**config.mk**
```make
export PLATFORM = ihp-sg13g2
export DESIGN_NAME = tx_trn_arbiter_flat
export DESIGN_NICKNAME = d
export VERILOG_FILES = /design/src/rtl/tx_trn_arbiter_if.sv /design/src/rtl/tx_trn_arbiter.sv /design/src/flat_wrapper.sv
export SDC_FILE = /design/constraint.sdc
export NUM_CORES = 1
export LEC_CHECK = 0
export ABC_AREA = 1
export BUFFER_PORTS_ARGS = -buffer_cell sg13g2_buf_2
export CORE_MARGIN = 30
export CORE_UTILIZATION = 35
export DETAILED_ROUTE_END_ITERATION = 16
export GPL_ROUTABILITY_DRIVEN = 0
export PLACE_DENSITY = 0.87
export SYNTH_ARGS = -nofsm -noshare
export SYNTH_HDL_FRONTEND = slang
export SYNTH_SLANG_ARGS = --single-unit
export TNS_END_PERCENT = 50
```
**constraint.sdc**
```tcl
create_clock -name trn_clk -period 1 [get_ports trn_clk]
set_input_delay 0.1 -clock trn_clk [delete_from_list [all_inputs] [get_ports trn_clk]]
set_output_delay 0.1 -clock trn_clk [all_outputs]
set_load 0.05 [all_outputs]
```
**src/rtl/tx_trn_arbiter_if.sv**
```systemverilog
// TX TRN arbitration bundle: client request/drive handshake, packed client
// buses and the muxed bus toward the core.
interface tx_trn_arbiter_if;
  logic [2:0]   req;
  logic [2:0]   drv;
  logic [2:0]   my_turn;
  logic [191:0] c_td;
  logic [23:0]  c_trem_n;
  logic [2:0]   c_tsof_n;
  logic [2:0]   c_teof_n;
  logic [2:0]   c_tsrc_rdy_n;
  logic [63:0]  trn_td;
  logic [7:0]   trn_trem_n;
  logic         trn_tsof_n;
  logic         trn_teof_n;
  logic         trn_tsrc_rdy_n;

  modport master (
    input  req, drv, c_td, c_trem_n, c_tsof_n, c_teof_n, c_tsrc_rdy_n,
    output my_turn, trn_td, trn_trem_n, trn_tsof_n, trn_teof_n, trn_tsrc_rdy_n
  );

  modport slave (
    output req, drv, c_td, c_trem_n, c_tsof_n, c_teof_n, c_tsrc_rdy_n,
    input  my_turn, trn_td, trn_trem_n, trn_tsof_n, trn_teof_n, trn_tsrc_rdy_n
  );
endinterface

```
**src/rtl/tx_trn_arbiter.sv**
```systemverilog
// Round-robin arbiter for three TX TRN clients sharing one core TX port,
// with grant timeout, one-cycle release gap and sticky collision detection.
module tx_trn_arbiter #(
  parameter int unsigned GRANT_WAIT = 16
) (
  input  logic                   trn_clk,
  input  logic                   reset_n,
  tx_trn_arbiter_if.master       bus,
  output logic [1:0]             owner,
  output logic                   busy,
  output logic                   grant_timeout,
  output logic                   collision_err
);

  localparam logic [3:0] IDLE    = 4'b0001;
  localparam logic [3:0] GRANT   = 4'b0010;
  localparam logic [3:0] BUSY    = 4'b0100;
  localparam logic [3:0] RELEASE = 4'b1000;

  logic [3:0] state_q, state_d;
  logic [2:0] my_turn_q, my_turn_d;
  logic [1:0] owner_q, owner_d;
  logic [1:0] last_owner_q, last_owner_d;
  logic [7:0] wait_cnt_q, wait_cnt_d;
  logic       grant_timeout_q, grant_timeout_d;
  logic       collision_q, collision_d;

  logic [1:0] winner;
  logic [1:0] cand;
  logic       found;
  logic [2:0] owner_oh;
  logic       drv_own;
  logic       coll_now;

  assign owner_oh = 3'b001 << owner_q;
  assign drv_own  = |(bus.drv & owner_oh);
  assign coll_now = (|(bus.drv & ~owner_oh)) || ((state_q == IDLE) && (|bus.drv));

  // Search starts one past the last owner so every client gets a turn.
  always_comb begin
    winner = '0;
    found  = 1'b0;
    cand   = '0;
    for (int unsigned k = 0; k < 3; k++) begin
      cand = 2'((32'(last_owner_q) + k + 32'd1) % 32'd3);
      if (!found && bus.req[cand]) begin
        winner = cand;
        found  = 1'b1;
      end
    end
  end

  always_comb begin
    state_d         = state_q;
    my_turn_d       = my_turn_q;
    owner_d         = owner_q;
    last_owner_d    = last_owner_q;
    wait_cnt_d      = wait_cnt_q;
    grant_timeout_d = 1'b0;
    collision_d     = collision_q | coll_now;
    case (state_q)
      IDLE: begin
        wait_cnt_d = '0;
        if (|bus.req) begin
          state_d   = GRANT;
          owner_d   = winner;
          my_turn_d = 3'b001 << winner;
        end
      end
      GRANT: begin
        // drv wins over a timeout expiring on the same edge
        if (drv_own) begin
          state_d    = BUSY;
          my_turn_d  = '0;
          wait_cnt_d = '0;
        end else if (wait_cnt_q == 8'(GRANT_WAIT - 1)) begin
          state_d         = IDLE;
          my_turn_d       = '0;
          wait_cnt_d      = '0;
          grant_timeout_d = 1'b1;
          last_owner_d    = owner_q;
        end else begin
          wait_cnt_d = wait_cnt_q + 8'd1;
        end
      end
      BUSY: begin
        if (!drv_own) begin
          state_d      = RELEASE;
          last_owner_d = owner_q;
        end
      end
      RELEASE: state_d = IDLE;
      default: begin
        state_d    = IDLE;
        my_turn_d  = '0;
        wait_cnt_d = '0;
      end
    endcase
  end

  always_ff @(posedge trn_clk or negedge reset_n) begin
    if (!reset_n) begin
      state_q         <= IDLE;
      my_turn_q       <= '0;
      owner_q         <= 2'd0;
      last_owner_q    <= 2'd2;
      wait_cnt_q      <= '0;
      grant_timeout_q <= 1'b0;
      collision_q     <= 1'b0;
    end else begin
      state_q         <= state_d;
      my_turn_q       <= my_turn_d;
      owner_q         <= owner_d;
      last_owner_q    <= last_owner_d;
      wait_cnt_q      <= wait_cnt_d;
      grant_timeout_q <= grant_timeout_d;
      collision_q     <= collision_d;
    end
  end

  // Bus mux follows the owner in every non-IDLE state, so reset drops it at once.
  always_comb begin
    bus.trn_td         = '0;
    bus.trn_trem_n     = '1;
    bus.trn_tsof_n     = 1'b1;
    bus.trn_teof_n     = 1'b1;
    bus.trn_tsrc_rdy_n = 1'b1;
    if (state_q != IDLE) begin
      for (int unsigned i = 0; i < 3; i++) begin
        if (owner_q == 2'(i)) begin
          bus.trn_td         = bus.c_td[64*i +: 64];
          bus.trn_trem_n     = bus.c_trem_n[8*i +: 8];
          bus.trn_tsof_n     = bus.c_tsof_n[i];
          bus.trn_teof_n     = bus.c_teof_n[i];
          bus.trn_tsrc_rdy_n = bus.c_tsrc_rdy_n[i];
        end
      end
    end
  end

  assign bus.my_turn    = my_turn_q;
  assign owner          = owner_q;
  assign busy           = (state_q == GRANT) || (state_q == BUSY);
  assign grant_timeout  = grant_timeout_q;
  assign collision_err  = collision_q;

endmodule

```
**src/flat_wrapper.sv**
```systemverilog
// flat-port wrapper written by rule: the top's interface ports become plain ports
module tx_trn_arbiter_flat 
#(
  parameter int unsigned GRANT_WAIT = 16
)
  (trn_clk, reset_n, owner, busy, grant_timeout, collision_err, bus_req, bus_drv, bus_c_td, bus_c_trem_n, bus_c_tsof_n, bus_c_teof_n, bus_c_tsrc_rdy_n, bus_my_turn, bus_trn_td, bus_trn_trem_n, bus_trn_tsof_n, bus_trn_teof_n, bus_trn_tsrc_rdy_n);
  tx_trn_arbiter_if bus_i ();
  input  logic trn_clk;
  input  logic reset_n;
  output logic [1:0] owner;
  output logic busy;
  output logic grant_timeout;
  output logic collision_err;
  input wire logic [$bits(bus_i.req)-1:0] bus_req;
  input wire logic [$bits(bus_i.drv)-1:0] bus_drv;
  input wire logic [$bits(bus_i.c_td)-1:0] bus_c_td;
  input wire logic [$bits(bus_i.c_trem_n)-1:0] bus_c_trem_n;
  input wire logic [$bits(bus_i.c_tsof_n)-1:0] bus_c_tsof_n;
  input wire logic [$bits(bus_i.c_teof_n)-1:0] bus_c_teof_n;
  input wire logic [$bits(bus_i.c_tsrc_rdy_n)-1:0] bus_c_tsrc_rdy_n;
  output wire logic [$bits(bus_i.my_turn)-1:0] bus_my_turn;
  output wire logic [$bits(bus_i.trn_td)-1:0] bus_trn_td;
  output wire logic [$bits(bus_i.trn_trem_n)-1:0] bus_trn_trem_n;
  output wire logic [$bits(bus_i.trn_tsof_n)-1:0] bus_trn_tsof_n;
  output wire logic [$bits(bus_i.trn_teof_n)-1:0] bus_trn_teof_n;
  output wire logic [$bits(bus_i.trn_tsrc_rdy_n)-1:0] bus_trn_tsrc_rdy_n;
  assign bus_i.req = bus_req;
  assign bus_i.drv = bus_drv;
  assign bus_i.c_td = bus_c_td;
  assign bus_i.c_trem_n = bus_c_trem_n;
  assign bus_i.c_tsof_n = bus_c_tsof_n;
  assign bus_i.c_teof_n = bus_c_teof_n;
  assign bus_i.c_tsrc_rdy_n = bus_c_tsrc_rdy_n;
  assign bus_my_turn = bus_i.my_turn;
  assign bus_trn_td = bus_i.trn_td;
  assign bus_trn_trem_n = bus_i.trn_trem_n;
  assign bus_trn_tsof_n = bus_i.trn_tsof_n;
  assign bus_trn_teof_n = bus_i.trn_teof_n;
  assign bus_trn_tsrc_rdy_n = bus_i.trn_tsrc_rdy_n;
  tx_trn_arbiter #(.GRANT_WAIT(GRANT_WAIT)) u_core (.trn_clk(trn_clk), .reset_n(reset_n), .bus(bus_i), .owner(owner), .busy(busy), .grant_timeout(grant_timeout), .collision_err(collision_err));
endmodule
```
== Yosys cells after proc, flatten, opt, wreduce, memory -nomap -nowiden ==
Index checks and enable logic that the tools add are counted.

* Add/subtract/negate cells: 5
* Divide/modulo/power cells: 3
* Shifts and indexed selects: 2
* Equality and inequality tests: 13
* Bitwise logic cells: 5
* Reduce and logical (&&, ||, !) cells: 18
* Magnitude comparators: 3
* Multiplexer cells: 50

{| class="wikitable"
|+ Operators by type and width
! kind !! count
|-
| $mux W64 || 4
|-
| $mod A32 B2 Y32 const B || 3
|-
| $add A32 B1 Y32 const B || 2
|-
| $mux W8 || 6
|-
| $mux W1 || 20
|-
| $mux W4 || 4
|-
| $pmux W8 S2 || 1
|-
| $mux W2 || 6
|-
| $pmux W4 S3 || 1
|-
| $reduce_or A3 Y1 || 4
|-
| $lt A2 B3 Y1 const B || 3
|-
| $mux W3 || 3
|-
| $pmux W3 S3 || 1
|-
| $add A8 B1 Y8 const B || 1
|-
| $eq A8 B4 Y1 const B || 1
|-
| $and A3 B3 Y3 || 2
|-
| $bmux W1 S2 || 3
|-
| $ne A2 B2 Y1 const B || 3
|-
| $reduce_and A3 Y1 || 2
|-
| $shl A1 B2 Y3 const A || 2
|-
| $eq A4 B1 Y1 const B || 1
|-
| $eq A4 B2 Y1 const B || 1
|-
| $eq A4 B3 Y1 const B || 1
|-
| $eq A4 B4 Y1 const B || 1
|-
| other kinds (19) || 23
|}

* Output and inout port bits: 83
* Bits in registers: 21
* Logic and storage cells: 106

== Depth between registers and ports, before layout ==
* Depth after elaboration: 14
* Mapped depth: 12
* Mapped depth without buffers: 10

== Worst setup path after synthesis ==
Ideal clock, no wire load.

* Kind: reg-to-output
* Start point: register u_core.owner_q[0], in the netlist u_core.owner[0]
* End point: output port bus_trn_td[42]
* Required time: 900 ps
* Data arrival time: 1367 ps
* Slack: -467 ps
* Cell stages (with the launch flop): 10
* Cell sequence: dfrbpq_1 -> buf_16 -> inv_8 -> nor2_2 -> buf_8 -> inv_1 -> nor2_1 -> buf_2 -> inv_1 -> o21ai_1

* Longest elaborated chain between the ends: 5
* Elaborated cells between the ends (all ways): 7

{| class="wikitable"
|+ Ends and longest elaborated chain
! item !! RTL line !! RTL
|-
| start: declaration || tx_trn_arbiter.sv:22 || <nowiki>logic [1:0] owner_q, owner_d;</nowiki>
|-
| start signal: assignment || tx_trn_arbiter.sv:113 || <nowiki>owner_q <= owner_d;</nowiki>
|-
| $logic_not A2 Y1 || tx_trn_arbiter.sv:130 || <nowiki>if (owner_q == 2'(i)) begin</nowiki>
|-
| $mux W64 (2 in a row) || tx_trn_arbiter.sv:130 ||
|-
| $mux W64 * || tx_trn_arbiter.sv:130 ||
|-
| $mux W64 * || tx_trn_arbiter.sv:128 || <nowiki>if (state_q != IDLE) begin</nowiki>
|-
| end: declaration || flat_wrapper.sv:22 || <nowiki>output wire logic [$bits(bus_i.trn_td)-1:0] bus_trn_td;</nowiki>
|}

Mark *: on every way between the ends. The rest lies on a longest branch, timed or not.

== Worst setup path in the final report ==
* Start point: register u_core.state_q[2]
* End point: output port bus_trn_td[7]

* Longest elaborated chain between the ends: 2

{| class="wikitable"
|+ Ends and longest elaborated chain
! item !! RTL line !! RTL
|-
| start: declaration || tx_trn_arbiter.sv:20 || <nowiki>logic [3:0] state_q, state_d;</nowiki>
|-
| start signal: assignment || tx_trn_arbiter.sv:111 || <nowiki>state_q <= state_d;</nowiki>
|-
| $ne A4 B1 Y1 || tx_trn_arbiter.sv:128 ||
|-
| $mux W64 || tx_trn_arbiter.sv:128 ||
|}

Every way passes these cells.

==> results.py <==
metrics = {
    "timing": {
        "finalHoldViolCount": 0,
        "setup_violations": 97,
        "report.final.slew_viol_count": 0,
        "slew_headroom": 0.9023,
        "rsz0062_at_grt": "true",
        "fin_ws_ps": -513.1,
        "tightest_slew_ps": 244.9,
        "fmax_ghz": 0.6609,
        "fin_crit_sh": 1.513,
        "drv_fanout": 0,
        "period_needed_ps": 1513,
        "skew_ps": 3.443,
        "fin_tns_setup_ps": -30440,
    },
    "clocking": {
        "cts_tree": "done",
        "htreeDepth": 2,
        "hold_buffers": 0,
        "cts_root_buf": "buf_4",
        "worstSkewPairLatency_ps": 190,
        "cts.reportedPaths.clkPinSlew_ps": 40,
        "cts_buffers": 5,
        "clock_sinks": 21,
        "cts_buffer_depth": 2,
    },
    "global_route": {
        "antenna_found_initial": 0,
        "grt_pass1_vias": 4886,
        "grt_max_degree": 9,
        "grt_usage": 0.1239,
        "grt_pass1_wl_mm": 41.55,
        "grt-ovfl-total": 0,
    },
    "finish": {
        "final_net_count": 1098,
        "layout-drive-gt1-share": 0.5520,
        "instances_no_fill": 866,
        "n_antenna_cell": 0,
        "syn2layout_area_growth_pct": 123.2,
    },
    "yosys": {
        "synthCells": 455,
        "yosysSeqAreaShare": 0.2173,
        "yosysWarningCount": 1,
        "ys_types": 28,
        "synth_ff_type": "dfrbpq_1",
        "ys_ff_latch": 21,
        "synth_area_um2": 4736,
        "synth_area_per_cell_um2": 10.41,
        "synth_nets": 688,
    },
    "floorplanning": {
        "initial_core_util": 0.3610,
        "chipHeight_um": 176.3,
        "die_x_um": 176.3,
        "die_area_um2": 31090,
        "core_area_um2": 13120,
        "rows": 30,
        "io_pins": 316,
        "tap_cells": 0,
    },
    "route": {
        "drt_iter0_drc": 625,
        "wl_metal3_mm": 14.33,
        "drcViolationCount": 0,
        "num_vias": 5429,
        "dr.pass1.iters": 5,
        "drt.antenna.violating_nets": 0,
        "vias_per_cell": 6.269,
        "wl_metal2_mm": 14.57,
        "metal4_length_mm": 3.945,
        "wire_per_inst_um": 38.06,
        "drt_wl_total_mm": 32.96,
    },
    "worst_setup_path": {
        "reg2reg_setup_slack_ps": -260,
        "endpoint": "bus_trn_td[7]",
        "worstSetupStartpoint": "u_core.state_q[2]",
        "r2r-start": "u_core.state_q[2]",
        "critPathMaxFanout": 8,
        "startpoint_type": "flip-flop",
        "setup.worst_path.class": "reg2out",
        "crit_path_end_kind": "output port",
        "r2r_end": "u_core.owner[0]",
        "worst_ep_arrival_time_ps": 1410,
        "worstPathRequired_ps": 900,
        "r2r_cells": 11,
    },
    "placement": {
        "dp.cells": 834,
        "io_buffers": 315,
        "hpwl_mm": 25.14,
    },
    "hold_path": {
        "hold_start": "bus_drv[0]",
        "worstHoldPathType": "in2reg",
    },
    "pwr": {
        "sw_frac_of_total": 0.4995,
        "p_per_area_nw_per_um2": 1528,
        "total_power_w": 0.01615,
        "p_int_w": 0.008084,
        "pwr-share-comb": 0.882,
        "peakVddDrop_mv": 27.36,
        "pwr-share-seq": 0.094,
        "leakagePower_nw": 313.2,
        "switching_power_w": 0.008068,
        "power_frac_clock": 0.024,
    },
    "status": {
        "violations": "setup timing",
        "status": "finished with violations",
    },
    "run": {
        "drv_cap": 0,
    },
}
## final cells by class
cell class                      count  area, µm²
Clock inverter                      3      16.33
Multi-Input combinational cell    358       3417
Inverter                           47      344.7
Clock buffer                        5      72.58
Sequential cell                    21       1038
Timing Repair Buffer              432       5681
Fill cell                         463       2549
## power by group through the flow
stage	sequential (W)	combinational [W]	clock, W
6_report	0.00151	0.0143	0.000389
5_1_grt	0.00153	0.0148	0.000433
4_1_cts	0.00150	0.0124	0.000396
3_5_place_dp	0.00151	0.00964	0
3_3_place_gp	0.00150	0.00943	0
2_1_floorplan	0.00155	0.00610	0
## registers in the layout (all words and copies together), names as in the netlist
signal and cells:
u_core.wait_cnt_q 8, u_core.state_q 4, u_core.bus.my_turn 3, u_core.last_owner_q 2
u_core.owner 2, u_core.collision_err 1, u_core.grant_timeout 1
## per-layer routing
layer   share of wire  global-route usage  vias up
Metal1              -                   -     2360
Metal2           0.44              0.3054     2578
Metal5         0.0036                   0        -
Metal4           0.12            0.008739       10
Metal3           0.43              0.1945      481
## worst min path at each step
stage	end	slack [ps]	cells after the start
4_1_cts	u_core.collision_err	120	3
6_report	u_core.collision_err	120	3
5_1_grt	u_core.collision_err	110	3
3_5_place_dp	u_core.bus.my_turn[0]	300	2
2_1_floorplan	u_core.bus.my_turn[0]	200	0
3_3_place_gp	u_core.bus.my_turn[2]	290	2
## through the flow
| step | instance area (µm²) | hold slack, ps | worst slack [ps] | util |
|---|---|---|---|---|
| floorplan | 4892 | 197.0 | -267.8 | - |
| global placement | 8348 | 289.0 | -182.3 | 0.6364 |
| detailed placement | 8348 | 296.1 | -210.0 | 0.6364 |
| CTS | 9810 | 116.2 | -326.7 | 0.7479 |
| global route | 10570 | 114.7 | -536.7 | 0.8057 |
| finish | 10570 | 119.1 | -513.1 | 0.8057 |
## cell usage after synthesis (2+ instances only)
| cell | count | area share |
|---|---|---|
| a22oi_1 | 39 | 0.089 |
| o21ai_1 | 35 | 0.067 |
| a21oi_1 | 20 | 0.038 |
| buf_1 | 14 | 0.021 |
| a221oi_1 | 8 | 0.025 |
| buf_8 | 2 | 0.010 |
| nor2b_1 | 13 | 0.025 |
| nand2b_1 | 7 | 0.013 |
| inv_1 | 44 | 0.051 |
| nand2_1 | 127 | 0.19 |
| buf_4 | 4 | 0.012 |
| buf_2 | 8 | 0.015 |
| nor2_2 | 9 | 0.021 |
| dfrbpq_1 | 21 | 0.22 |
| nand3_1 | 40 | 0.077 |
| nor3_1 | 15 | 0.029 |
| nor2_1 | 38 | 0.058 |
## logic make-up after synthesis
group | share of synthesized area
xor+xnor | 0.003066
buf+inv | 0.1269
compound gates | 0.2224
flops | 0.2173
simple gates | 0.4304
## cell usage in the layout (no fill, tap or decap), types with 7 or more instances in the layout
cell type	count
buf_1	56
a21oi_2	18
nand3_1	40
buf_8	64
nand2_2	35
o21ai_1	35
nor2_2	14
nor3_2	11
nor2b_1	12
buf_2	248
nor2_1	33
a221oi_1	8
dfrbpq_1	16
nand2_1	93
inv_1	37
buf_4	50
buf_16	19
nand2b_1	7
a22oi_1	39
## critical path: stages, from the launching register on
cell and delay [ps]:
dfrbpq_2 200, inv_2 40, nand2b_1 100, nor3_2 120, buf_2 120, nor2_2 50, buf_8 110, buf_8 100
a22oi_1 110, o21ai_1 120, buf_4 140
## timing repair
item	4_1_cts	5_1_grt
endpoints found under the setup margin	95	97
setup buffers	20	11
gates resized for setup	168	84
pin swaps	31	29
hold endpoints to repair	0	0
No activity file was read; power rests on OpenSTA's default activity.
